--- src/rtl/mem_arb_pkg.sv ---
// Shared types and default widths for the data-memory port arbiter.
package mem_arb_pkg;

  localparam int ADDR_W_DEF = 8;
  localparam int DATA_W_DEF = 8;
  localparam int LEN_W_DEF  = 4;

  typedef enum logic [1:0] {
    IDLE     = 2'd0,
    CPU_ACC  = 2'd1,
    LD_BURST = 2'd2
  } state_t;

  typedef enum logic {
    REQ_CPU = 1'b0,
    REQ_LD  = 1'b1
  } req_id_t;

endpackage

--- src/rtl/mem_burst_counter.sv ---
// Loader burst sequencer: latches base/length at grant, counts beats,
// and produces the wrapped beat address and the last-beat flag.
module mem_burst_counter
  import mem_arb_pkg::*;
#(
  parameter int ADDR_W = ADDR_W_DEF,
  parameter int LEN_W  = LEN_W_DEF
) (
  input  logic              clk,
  input  logic              rst,
  input  logic              load,
  input  logic              step,
  input  logic [ADDR_W-1:0] base_in,
  input  logic [LEN_W-1:0]  len_in,
  output logic [ADDR_W-1:0] addr,
  output logic              last
);

  logic [ADDR_W-1:0] base;
  logic [LEN_W-1:0]  beat;
  logic [LEN_W-1:0]  last_beat;

  // len-1 in LEN_W bits maps a zero length field onto 2^LEN_W beats for free
  always_ff @(posedge clk) begin
    if (rst) begin
      beat      <= '0;
      last_beat <= '0;
    end else if (load) begin
      beat      <= '0;
      last_beat <= len_in - LEN_W'(1);
    end else if (step) begin
      beat      <= beat + LEN_W'(1);
    end
  end

  always_ff @(posedge clk) begin
    if (load) base <= base_in;
  end

  assign addr = base + ADDR_W'(beat);
  assign last = (beat == last_beat);

endmodule

--- src/rtl/mem_port_arbiter.sv ---
// Shares the data memory port between CPU single accesses and loader bursts.
// Define MEM_ARB_RR_EN for round-robin tie-breaking; default is CPU priority.
module mem_port_arbiter
  import mem_arb_pkg::*;
#(
  parameter int ADDR_W = ADDR_W_DEF,
  parameter int DATA_W = DATA_W_DEF,
  parameter int LEN_W  = LEN_W_DEF
) (
  input  logic              clk,
  input  logic              rst,
  input  logic              cpu_req,
  input  logic              cpu_we,
  input  logic [ADDR_W-1:0] cpu_addr,
  input  logic [DATA_W-1:0] cpu_wdata,
  output logic              cpu_ack,
  output logic [DATA_W-1:0] cpu_rdata,
  output logic              cpu_rvalid,
  input  logic              ld_req,
  input  logic              ld_we,
  input  logic [ADDR_W-1:0] ld_addr,
  input  logic [LEN_W-1:0]  ld_len,
  input  logic [DATA_W-1:0] ld_wdata,
  output logic              ld_ack,
  output logic [DATA_W-1:0] ld_rdata,
  output logic              ld_rvalid,
  output logic              mem_read,
  output logic              mem_write,
  output logic [ADDR_W-1:0] mem_addr,
  output logic [DATA_W-1:0] mem_wdata,
  input  logic [DATA_W-1:0] mem_rdata,
  output logic              busy
);

  state_t            state, state_nxt;
  logic              ld_live, done;
  logic              cpu_elig, ld_elig, cpu_win;
  logic              grant_cpu, grant_ld;
  logic [ADDR_W-1:0] burst_addr;
  logic              burst_last;

  assign ld_live = (state == LD_BURST) && ld_req;
  assign done    = (state == IDLE) || (state == CPU_ACC) ||
                   ((state == LD_BURST) && (!ld_req || burst_last));

  // A requester finishing at this edge still holds its request through the
  // ack cycle, so it is not eligible for an immediate re-grant.
  assign cpu_elig = cpu_req && (state != CPU_ACC);
  assign ld_elig  = ld_req && (state != LD_BURST);

`ifdef MEM_ARB_RR_EN
  req_id_t last_grant;

  assign cpu_win = cpu_elig && (!ld_elig || (last_grant == REQ_LD));

  always_ff @(posedge clk) begin
    if (rst)            last_grant <= REQ_CPU;
    else if (grant_cpu) last_grant <= REQ_CPU;
    else if (grant_ld)  last_grant <= REQ_LD;
  end
`else
  assign cpu_win = cpu_elig;
`endif

  assign grant_cpu = done && cpu_win;
  assign grant_ld  = done && ld_elig && !cpu_win;

  mem_burst_counter #(.ADDR_W(ADDR_W), .LEN_W(LEN_W)) u_burst (
    .clk     (clk),
    .rst     (rst),
    .load    (grant_ld),
    .step    (ld_live),
    .base_in (ld_addr),
    .len_in  (ld_len),
    .addr    (burst_addr),
    .last    (burst_last)
  );

  always_ff @(posedge clk) begin
    if (rst) state <= IDLE;
    else     state <= state_nxt;
  end

  always_comb begin
    state_nxt = state;
    if (done) begin
      if (grant_cpu)     state_nxt = CPU_ACC;
      else if (grant_ld) state_nxt = LD_BURST;
      else               state_nxt = IDLE;
    end
  end

  always_comb begin
    mem_read  = 1'b0;
    mem_write = 1'b0;
    mem_addr  = '0;
    mem_wdata = '0;
    cpu_ack   = 1'b0;
    ld_ack    = 1'b0;
    case (state)
      CPU_ACC: begin
        cpu_ack   = 1'b1;
        mem_write = cpu_we;
        mem_read  = !cpu_we;
        mem_addr  = cpu_addr;
        mem_wdata = cpu_wdata;
      end
      LD_BURST: begin
        if (ld_req) begin
          ld_ack    = 1'b1;
          mem_write = ld_we;
          mem_read  = !ld_we;
          mem_addr  = burst_addr;
          mem_wdata = ld_wdata;
        end
      end
      default: ;
    endcase
  end

  assign busy = (state != IDLE);

  // Read data captured at the edge closing the access cycle
  always_ff @(posedge clk) begin
    if (rst) begin
      cpu_rvalid <= 1'b0;
      ld_rvalid  <= 1'b0;
      cpu_rdata  <= '0;
      ld_rdata   <= '0;
    end else begin
      cpu_rvalid <= (state == CPU_ACC) && !cpu_we;
      ld_rvalid  <= ld_live && !ld_we;
      if ((state == CPU_ACC) && !cpu_we) cpu_rdata <= mem_rdata;
      if (ld_live && !ld_we)             ld_rdata  <= mem_rdata;
    end
  end

endmodule

--- config.mk ---
export PLATFORM = asap7
export DESIGN_NAME = mem_port_arbiter
export DESIGN_NICKNAME = d
export VERILOG_FILES = /design/src/rtl/mem_arb_pkg.sv /design/src/rtl/mem_burst_counter.sv /design/src/rtl/mem_port_arbiter.sv
export SDC_FILE = /design/constraint.sdc
export NUM_CORES = 1
export LEC_CHECK = 0
export BUFFER_PORTS_ARGS = -buffer_cell BUFx4_ASAP7_75t_R
export CAP_MARGIN = 40
export CORE_ASPECT_RATIO = 0.6
export CORE_MARGIN = 1
export CORE_UTILIZATION = 35
export CORNER = TC
export DETAILED_ROUTE_END_ITERATION = 12
export SYNTH_ARGS = -nofsm -noshare
export SYNTH_HDL_FRONTEND = slang
export SYNTH_SLANG_ARGS = --single-unit
export TNS_END_PERCENT = 100
--- constraint.sdc ---
# times in ps, capacitances in fF
create_clock -name clk -period 540 [get_ports clk]
set_clock_uncertainty 15 [all_clocks]
set_input_delay 81 -clock clk [delete_from_list [all_inputs] [get_ports clk]]
set_output_delay 81 -clock clk [all_outputs]
set_load 2 [all_outputs]
# Word-level counts from Yosys, hierarchy flattened
# Cells that the tools add are included.
word_totals:
  in_bits: 50
  elab_cells: 48
  ram_bits: 0
  output_inout_bits: 39
  latchBits: 0
  mem_bits_ro: 0
  regBits: 36
  mem_count: 0
classes:
  n_div: 0
  addsub: 3
  mul: 0
  n_lt_le_gt_ge: 0
  n_bitwise: 0
  muxes: 13
  reduce_logical: 19
  eq_ne: 5
  n_shift: 0
ops:
  columns: ["cell", "count"]
  rows:
  - ["$pmux W8 S2", 2]
  - ["$mux W8", 2]
  - ["$logic_and A1 B1 Y1", 9]
  - ["$add A8 B4 Y8", 1]
  - ["$mux W1", 5]
  - ["$add A4 B1 Y4 const B", 1]
  - ["$eq A4 B4 Y1", 1]
  - ["$logic_not A1 Y1", 4]
  - ["$mux W2", 2]
  - ["$pmux W1 S2", 2]
  - ["$sub A4 B1 Y4 const B", 1]
  - ["$logic_or A1 B1 Y1", 3]
  - ["$eq A2 B1 Y1 const B", 1]
  - ["$eq A2 B2 Y1 const B", 1]
  - ["$logic_not A2 Y1", 1]
  - ["$ne A2 B1 Y1 const B", 1]
  - ["$ne A2 B2 Y1 const B", 1]
  - ["$reduce_bool A2 Y1", 1]
  - ["$reduce_or A2 Y1", 1]

# Longest topological paths before layout
# Gate-level depths: netlist of run 1.
logic_depth:
  word_depth: 8
  ltp_mapped: 7
  ltp_nobuf: 5

# Cells and area by module
# Synthesis of run 1 repeated with hierarchy kept, for this count alone.
hier_totals:
  cells_unflattened: 216
  area_unflattened_um2: 28.212
by_module_without_submodules:
  columns: ["module", "n_inst", "area_per_inst_um2", "cells_each", "seq_area_each_um2"]
  rows:
  - ["mem_port_arbiter", 1, 15.659, 125, 5.832]
  - ["mem_burst_counter", 1, 12.553, 91, 4.666]

# Worst setup path before layout of run 1
# Ideal clock, no wire load.
synth_timing:
  path_type: "flip-flop to output port"
  start: "reg u_burst.beat[2]"
  end: "out mem_addr[7]"
  path_buffers: 0
  setup_slack_ps: 205.2
  path_stages_with_launch: 6
  arrival_time_ps: 238.8
  required_ps: 444.0
  path_cell_list: "DFFHQNx1 -> XNOR2x1 -> OR4x1 -> AO21x2 -> OR3x1 -> AO32x1"
synth_via:
  elab_chain_len: 3
synth_rtl:
  columns: ["element", "line", "rtl"]
  rows:
  - ["from (decl)", "mem_burst_counter.sv:20", "logic [LEN_W-1:0] beat;"]
  - ["from (signal assigned)", "mem_burst_counter.sv:32", "beat <= beat + LEN_W'(1);"]
  - ["$add A8 B4 Y8", "mem_burst_counter.sv:40", "assign addr = base + ADDR_W'(beat);"]
  - ["$mux W8", "mem_port_arbiter.sv:109", "if (ld_req) begin"]
  - ["$pmux W8 S2", "mem_port_arbiter.sv:100", "case (state)"]
  - ["to (decl)", "mem_port_arbiter.sv:29", "output logic [ADDR_W-1:0] mem_addr,"]
# Every way passes these cells.

# Worst setup path in the final report of run 1
layout_timing:
  start: "reg state[0]"
  end: "out mem_wdata[7]"
layout_via:
  elab_chain_len: 2
  word_cells_on_any_way: 3
  cone_classes: "2 x eq/ne; 1 x mux"
layout_rtl:
  columns: ["element", "line", "rtl"]
  rows:
  - ["from (decl)", "mem_port_arbiter.sv:35", "state_t state, state_nxt;"]
  - ["from (signal assigned)", "mem_port_arbiter.sv:81", "else state <= state_nxt;"]
  - ["$eq A2 B2 Y1 / $eq A2 B1 Y1 (equally long branches)", "mem_port_arbiter.sv:100", null]
  - ["$pmux W8 S2 (*)", "mem_port_arbiter.sv:100", null]
  - ["to (decl)", "mem_port_arbiter.sv:30", "output logic [DATA_W-1:0] mem_wdata,"]
# Mark *: on every way between the ends. The rest lies on a longest branch, timed or not.

==> results of run 1 <==
==> cell families (layout without fill, tap and decap cells) <==
group	Yosys count	in the layout	share of synthesized area [%]
buffers and inverters	40	124	9.09
AO/OA/AOI/OAI	61	61	24.9
AND/OR/NAND/NOR	57	57	18.5
adder cells (fa/ha/maj)	2	2	0.956
flip-flops	36	36	38.3
XOR/XNOR	14	14	8.24
==> placed cells by master, fill, tap and decap left out, drive strengths merged, types with 2 or more instances in the layout <==
cell    netlist  layout
OA211        19      19
AND2          5       5
NAND2        24      24
AO32         17      17
MAJ           2       2
OR4           3       3
AOI21         2       2
INV          25      26
AO21         11      11
NOR2         11      11
BUF          15      98
AND3          3       3
DFFHQN       36      36
OR2           4       4
XOR2          9       9
OAI21         6       6
XNOR2         5       5
OA21          4       4
OR3           7       7
==> stage by stage <==
step | utilization (%) | std cells | area (um^2) | power [mW] | setup WS, ps
6_report | 49.0 | 344 | 37.7 | 0.209 | 85.2
5_1_grt | 49.0 | 344 | 37.7 | 0.215 | 71.1
4_1_cts | 49.0 | 344 | 37.7 | 0.210 | 87.1
3_5_place_dp | 47.9 | 336 | 36.8 | 0.159 | 150
3_3_place_gp | 47.7 | 335 | 36.7 | 0.158 | 156
2_1_floorplan | - | 210 | 27.4 | 0.136 | 205
==> worst paths after layout <==
path | cells past startpoint | startpoint | slack, ps | to
worst max-delay path | 5 | state[0] | 85 | mem_wdata[7]
worst min-delay path | 2 | rst | 31 | state[1]
worst max register to register | 5 | state[0] | 233 | ld_rdata[4]
worst min register to register | 1 | u_burst.last_beat[2] | 45 | u_burst.last_beat[2]
==> state kept, by name, summed over array words and instances (netlist names) <==
register,flops
u_burst.last_beat,4
u_burst.base,8
ld_rvalid,1
u_burst.beat,4
ld_rdata,8
cpu_rdata,8
cpu_rvalid,1
state,2
==> per-layer routing <==
metal	share of wire, %	wire length, um	vias to the layer above	GRT usage, %
M5	7.6	46	0	3.38
M4	8.4	51	56	2.35
M7	0	0	-	0
M6	0	0	0	0
M2	45	275	1142	15.7
M1	-	-	888	-
M3	38	232	129	9.63
==> Yosys cell counts (3+ instances only) <==
cell type and n:
OAI21x1 6, OR4x1 3, DFFHQNx1 36, AO21x1 10
INVx1 24, AND3x1 3, AND2x2 5, XOR2x2 9
XNOR2x2 4, OA21x2 4, AO32x1 17, BUFx6f 3
NOR2x1 11, OA211x2 19, BUFx2 9, OR3x1 7
NAND2x1 24
==> cell type report <==
type / count / area (um^2)
flip-flops and latches: 36 / 10.5
clock buffers: 7 / 0.787
fillers: 408 / 39.2
well taps: 50 / 1.46
multi-input cells: 134 / 14.4
clock inverters: 1 / 0.0729
inverters: 25 / 1.11
repair buffers: 91 / 9.30
==> power breakdown <==
part	total [mW]	leakage (nW)	internal (mW)	switching [mW]
registers	0.0968	8.05	0.0888	0.00794
logic	0.0587	28.1	0.0356	0.0231
clock network	0.0535	1.05	0.0270	0.0265
==> impl_metrics.py, run 1 <==
metrics = {
    "clock_network": {
        "clk_path_buf_depth": 2,
        "holdBufCountCts": 0,
        "cts_resized": 0,
        "cts_made_buffers": 5,
        "root_buffer": "BUFx4",
        "htreeDepth": 2,
        "clock-sinks": 36,
        "cts_tree": "done",
        "cts_setup_buffers": 0,
        "clock_latency_ps": 55,
        "clk_pin_slew_ps": 22,
    },
    "synth": {
        "synth-seq-cells": 36,
        "ys_types": 28,
        "yosysSeqAreaShare_pct": 38.3,
        "synth.cell_area_um2": 27.4,
        "synth_top_area_share_pct": 38.3,
        "synth.area.top_cells": "DFFHQNx1, OA211x2, NAND2x1, AO32x1, XOR2x2",
        "postSynthAreaPerCell_um2": 0.131,
        "synthArstFlopShare_pct": 0,
        "yosys.area.top_type": "DFFHQNx1",
        "synthCells": 210,
        "synth_nets": 260,
        "synth_ff_type": "DFFHQNx1",
        "yosysWarnings": 1,
    },
    "floorplan": {
        "die_area_um2": 119,
        "rows": 25,
        "die_w_um": 13.4,
        "coreArea_um2": 76.9,
        "io-pin-count": 89,
        "die_y_um": 8.86,
        "initial_core_util_pct": 35.7,
    },
    "power_and_ir_drop": {
        "max-vdd-ir-drop_mv": 1.49,
        "p_leak_nw": 37.2,
        "p_per_area_mw_per_mm2": 5550,
    },
    "outcome": {
        "outcome": "complete, no violations",
    },
    "placement": {
        "globalplace.congestion": 0.558,
        "place_hpwl_um": 470,
        "portBuffers": 88,
    },
    "timing": {
        "grt_setup_unrepaired": "false",
        "setup_violations": 0,
        "period_needed_ps": 455,
        "tns_ps": 0,
        "worstMarginPinSlew_ps": 113,
        "timing.hold.ws_ps": 30.6,
        "period_share_pct": 84.2,
        "max_freq_mhz": 2200,
        "finalHoldViolCount": 0,
        "slew_headroom_pct": 64.8,
        "slew_viol_final": 0,
    },
    "drt": {
        "wl_um": 605,
        "vias": 2215,
        "wl_per_cell_um": 1.76,
        "avgViaCountPerCell": 6.44,
        "drc": 0,
        "initialDrtViolationCount": 36,
        "first_pass_iters": 3,
        "antenna_violating_nets_post_route": 0,
    },
    "global_routing": {
        "grt_pass1_vias": 2112,
        "grt_max_degree": 21,
        "grt_overflow": 0,
        "grt_use_total_pct": 6.26,
        "grt_pass1_wl_um": 961,
    },
    "setup_path": {
        "worstPathRequired_ps": 444,
        "cp_num_buf_inv": 3,
        "cpPeakStageDelay_ps": 77,
        "cp_max_fo": 19,
        "crit_chain": "INVx2, OR3x1, INVx1, AO32x1, BUFx4",
        "critPathSlowestCell": "DFFHQNx1",
        "end_kind": "output port",
        "crit_family": "buffers and inverters",
        "startpoint_type": "flop",
        "crit_arrival_ps": 359,
        "critPathKind": "reg -> out",
    },
    "finish": {
        "layout-drive-gt1-share_pct": 50.7,
        "diodes": 0,
        "syn2layout_area_growth_pct": 37.3,
        "nNetsFinal": 343,
    },
    "hold_path": {
        "min_path_type": "in -> reg",
    },
    "run": {
        "drv_cap": 0,
    },
}
Power figures use the tool's default switching activity.
==> run 2, diff against run 1 <==
==> constraint.sdc (replaced) <==
# times in ps, capacitances in fF
create_clock -name clk -period 360 [get_ports clk]
set_clock_uncertainty 15 [all_clocks]
set_input_delay 54 -clock clk [delete_from_list [all_inputs] [get_ports clk]]
set_output_delay 54 -clock clk [all_outputs]
set_load 2 [all_outputs]
==> run 2 against run 1 <==
Largest cell class unchanged. Sequential power increased by 48%. Cell count up 6.7%. Critical path depth grew 1. Flip-flop and latch count unchanged. Sequential share of layout area fell by 1.5 points. Via count rose by 5.1%. Non-clock buffer count rose by 23. The flow now finishes with violations (negative setup slack). Final area grew 5.6%. Register-to-register slack got worse by 150 ps. Global-route usage rose by 0.21 points. Combinational power is 74% higher. Power up 54%.
==> impl_metrics.py, run 2 (synthesis gave the netlist of run 1 again) <==
metrics = {
    "outcome": {
        "outcome": "finished, violations left",
        "violations": "negative setup slack",
    },
    "finish": {
        "reg_top3": "cpu_rdata x8, ld_rdata x8, u_burst.base x8",
        "layout_common_cells": "BUFx4, DFFHQNx1, BUFx3, NAND2x1, INVx1",
        "multi_input_area_um2": 14.6,
        "layout-drive-gt1-share_pct": 54.6,
        "fin_util_pct": 51.7,
        "syn2layout_area_growth_pct": 45.0,
        "nNetsFinal": 366,
        "regArea_um2": 10.5,
        "fillCellCount": 391,
        "final_common_cell": "BUFx4",
        "diodes": 0,
        "final_area_um2": 39.8,
    },
    "power_and_ir_drop": {
        "max-vdd-ir-drop_mv": 1.92,
        "p_total_mw": 0.322,
        "p_per_area_mw_per_mm2": 8080,
        "p_leak_nw": 40.9,
    },
    "global_routing": {
        "grt_overflow": 0,
        "grt_pass1_vias": 2160,
        "grt_pass1_wl_um": 987,
        "grt_max_degree": 20,
        "grt_use_total_pct": 6.47,
    },
    "placement": {
        "globalplace.congestion": 0.556,
        "portBuffers": 88,
        "dpl-instance-area_um2": 37.5,
        "place_ws_ps": 24.3,
        "place_hpwl_um": 483,
    },
    "hold_path": {
        "holdPathStages": 2,
        "hold-path-endpoint": "state[1]",
        "min_path_type": "in -> reg",
        "hp-start": "rst",
    },
    "setup_path": {
        "crit_chain": "XNOR2x2, OR4x1, AO21x2, OR3x1, AO32x1, BUFx4f",
        "cp.depth": 6,
        "startpoint_type": "flop",
        "crit_arrival_ps": 312,
        "r2r-end": "state[0]",
        "worstPathRequired_ps": 291,
        "crit_path_start": "u_burst.beat[3]",
        "crit_family": "simple AND/OR/NAND/NOR gates",
        "timing.rr.start": "u_burst.beat[2]",
        "cp_max_fo": 4,
        "reg2reg_depth": 8,
        "cpPeakStageDelay_ps": 60,
        "r2r_slack_ps": 81,
        "critPathSlowestCell": "DFFHQNx1",
        "cp_num_buf_inv": 1,
        "end_kind": "output port",
        "critPathKind": "reg -> out",
    },
    "clock_network": {
        "cts_made_buffers": 5,
        "clock-sinks": 36,
        "clock_latency_ps": 55,
        "root_buffer": "BUFx4",
        "htreeDepth": 2,
        "cts_tree": "done",
        "clk_path_buf_depth": 2,
        "clk_pin_slew_ps": 22,
    },
    "floorplan": {
        "die_w_um": 13.4,
        "die_y_um": 8.86,
        "rows": 25,
        "coreArea_um2": 76.9,
        "die_area_um2": 119,
        "io-pin-count": 89,
        "initial_core_util_pct": 35.7,
    },
    "timing": {
        "slew_headroom_pct": 62.0,
        "grt_setup_unrepaired": "true",
        "layout_setup_ws_ps": -21.3,
        "worstMarginPinSlew_ps": 121,
        "finalHoldViolCount": 0,
        "period_share_pct": 106,
        "setup_violations": 4,
        "max_freq_mhz": 2620,
        "slew_viol_final": 0,
        "period_needed_ps": 381,
    },
    "drt": {
        "wl_per_cell_um": 1.74,
        "antenna_violating_nets_post_route": 0,
        "first_pass_iters": 2,
        "avgViaCountPerCell": 6.34,
        "initialDrtViolationCount": 58,
        "wl_um": 637,
        "vias": 2328,
        "drc": 0,
    },
    "run": {
        "drv_cap": 0,
    },
}
run 2: changes by cell type in the layout (fill, tap and decap cells not counted), sizes merged:
cell  before  now
BUF       98  121
run 2: timing repair:
| item | 4_1_cts | 5_1_grt |
|---|---|---|
| endpoints found under the setup margin | 17 | 5 |
| pin swaps | 5 | 4 |
| hold buffers | 0 | 0 |
| cloned | 0 | 0 |
| gates resized for setup | 6 | 2 |
| hold endpoints to repair | 0 | 0 |
| setup buffers | 10 | 4 |
run 2: layout make-up:
class                   count  share of cell area (%)
clock inverters             1                   0.183
repair buffers            114                    28.5
inverters                  25                    2.82
multi-input cells         134                    36.6
flip-flops and latches     36                    26.4
clock buffers               7                    1.87
well taps                  50                    3.66
run 2: through the flow:
step | cells | hold slack, ps | TNS, ps
after global routing | 367 | 4.46 | -94.1
after detailed placement | 345 | 45.5 | 0
after CTS | 363 | 4.03 | -63.9
after floorplan | 210 | 43.7 | 0
after global placement | 345 | 46.3 | 0
final | 367 | 5.45 | -70.8
run 2: per-layer routing:
metal	routed length [um]	vias to the layer above	GRT usage (%)	part of all wire (%)
M1	-	933	-	-
M2	291	1204	16.6	46
M3	241	134	9.98	38
M4	61	57	2.48	9.6
M5	43	0	2.95	6.8
M6	0	0	0	0
M7	0	-	0	0
run 2: how the worst max path moves through the flow:
stage / slack [ps] / end
3_5_place_dp: 24 / mem_addr[7]
2_1_floorplan: 52 / mem_addr[7]
6_report: -21 / mem_addr[7]
4_1_cts: -20 / mem_addr[7]
3_3_place_gp: 24 / mem_addr[7]
5_1_grt: -27 / mem_addr[7]
run 2: power breakdown:
part | leakage, nW | internal, mW | switching [mW]
clock network | 0.946 | 0.0364 | 0.0402
logic | 32.0 | 0.0620 | 0.0404
registers | 8.05 | 0.133 | 0.00946
total | 40.9 | 0.232 | 0.0901
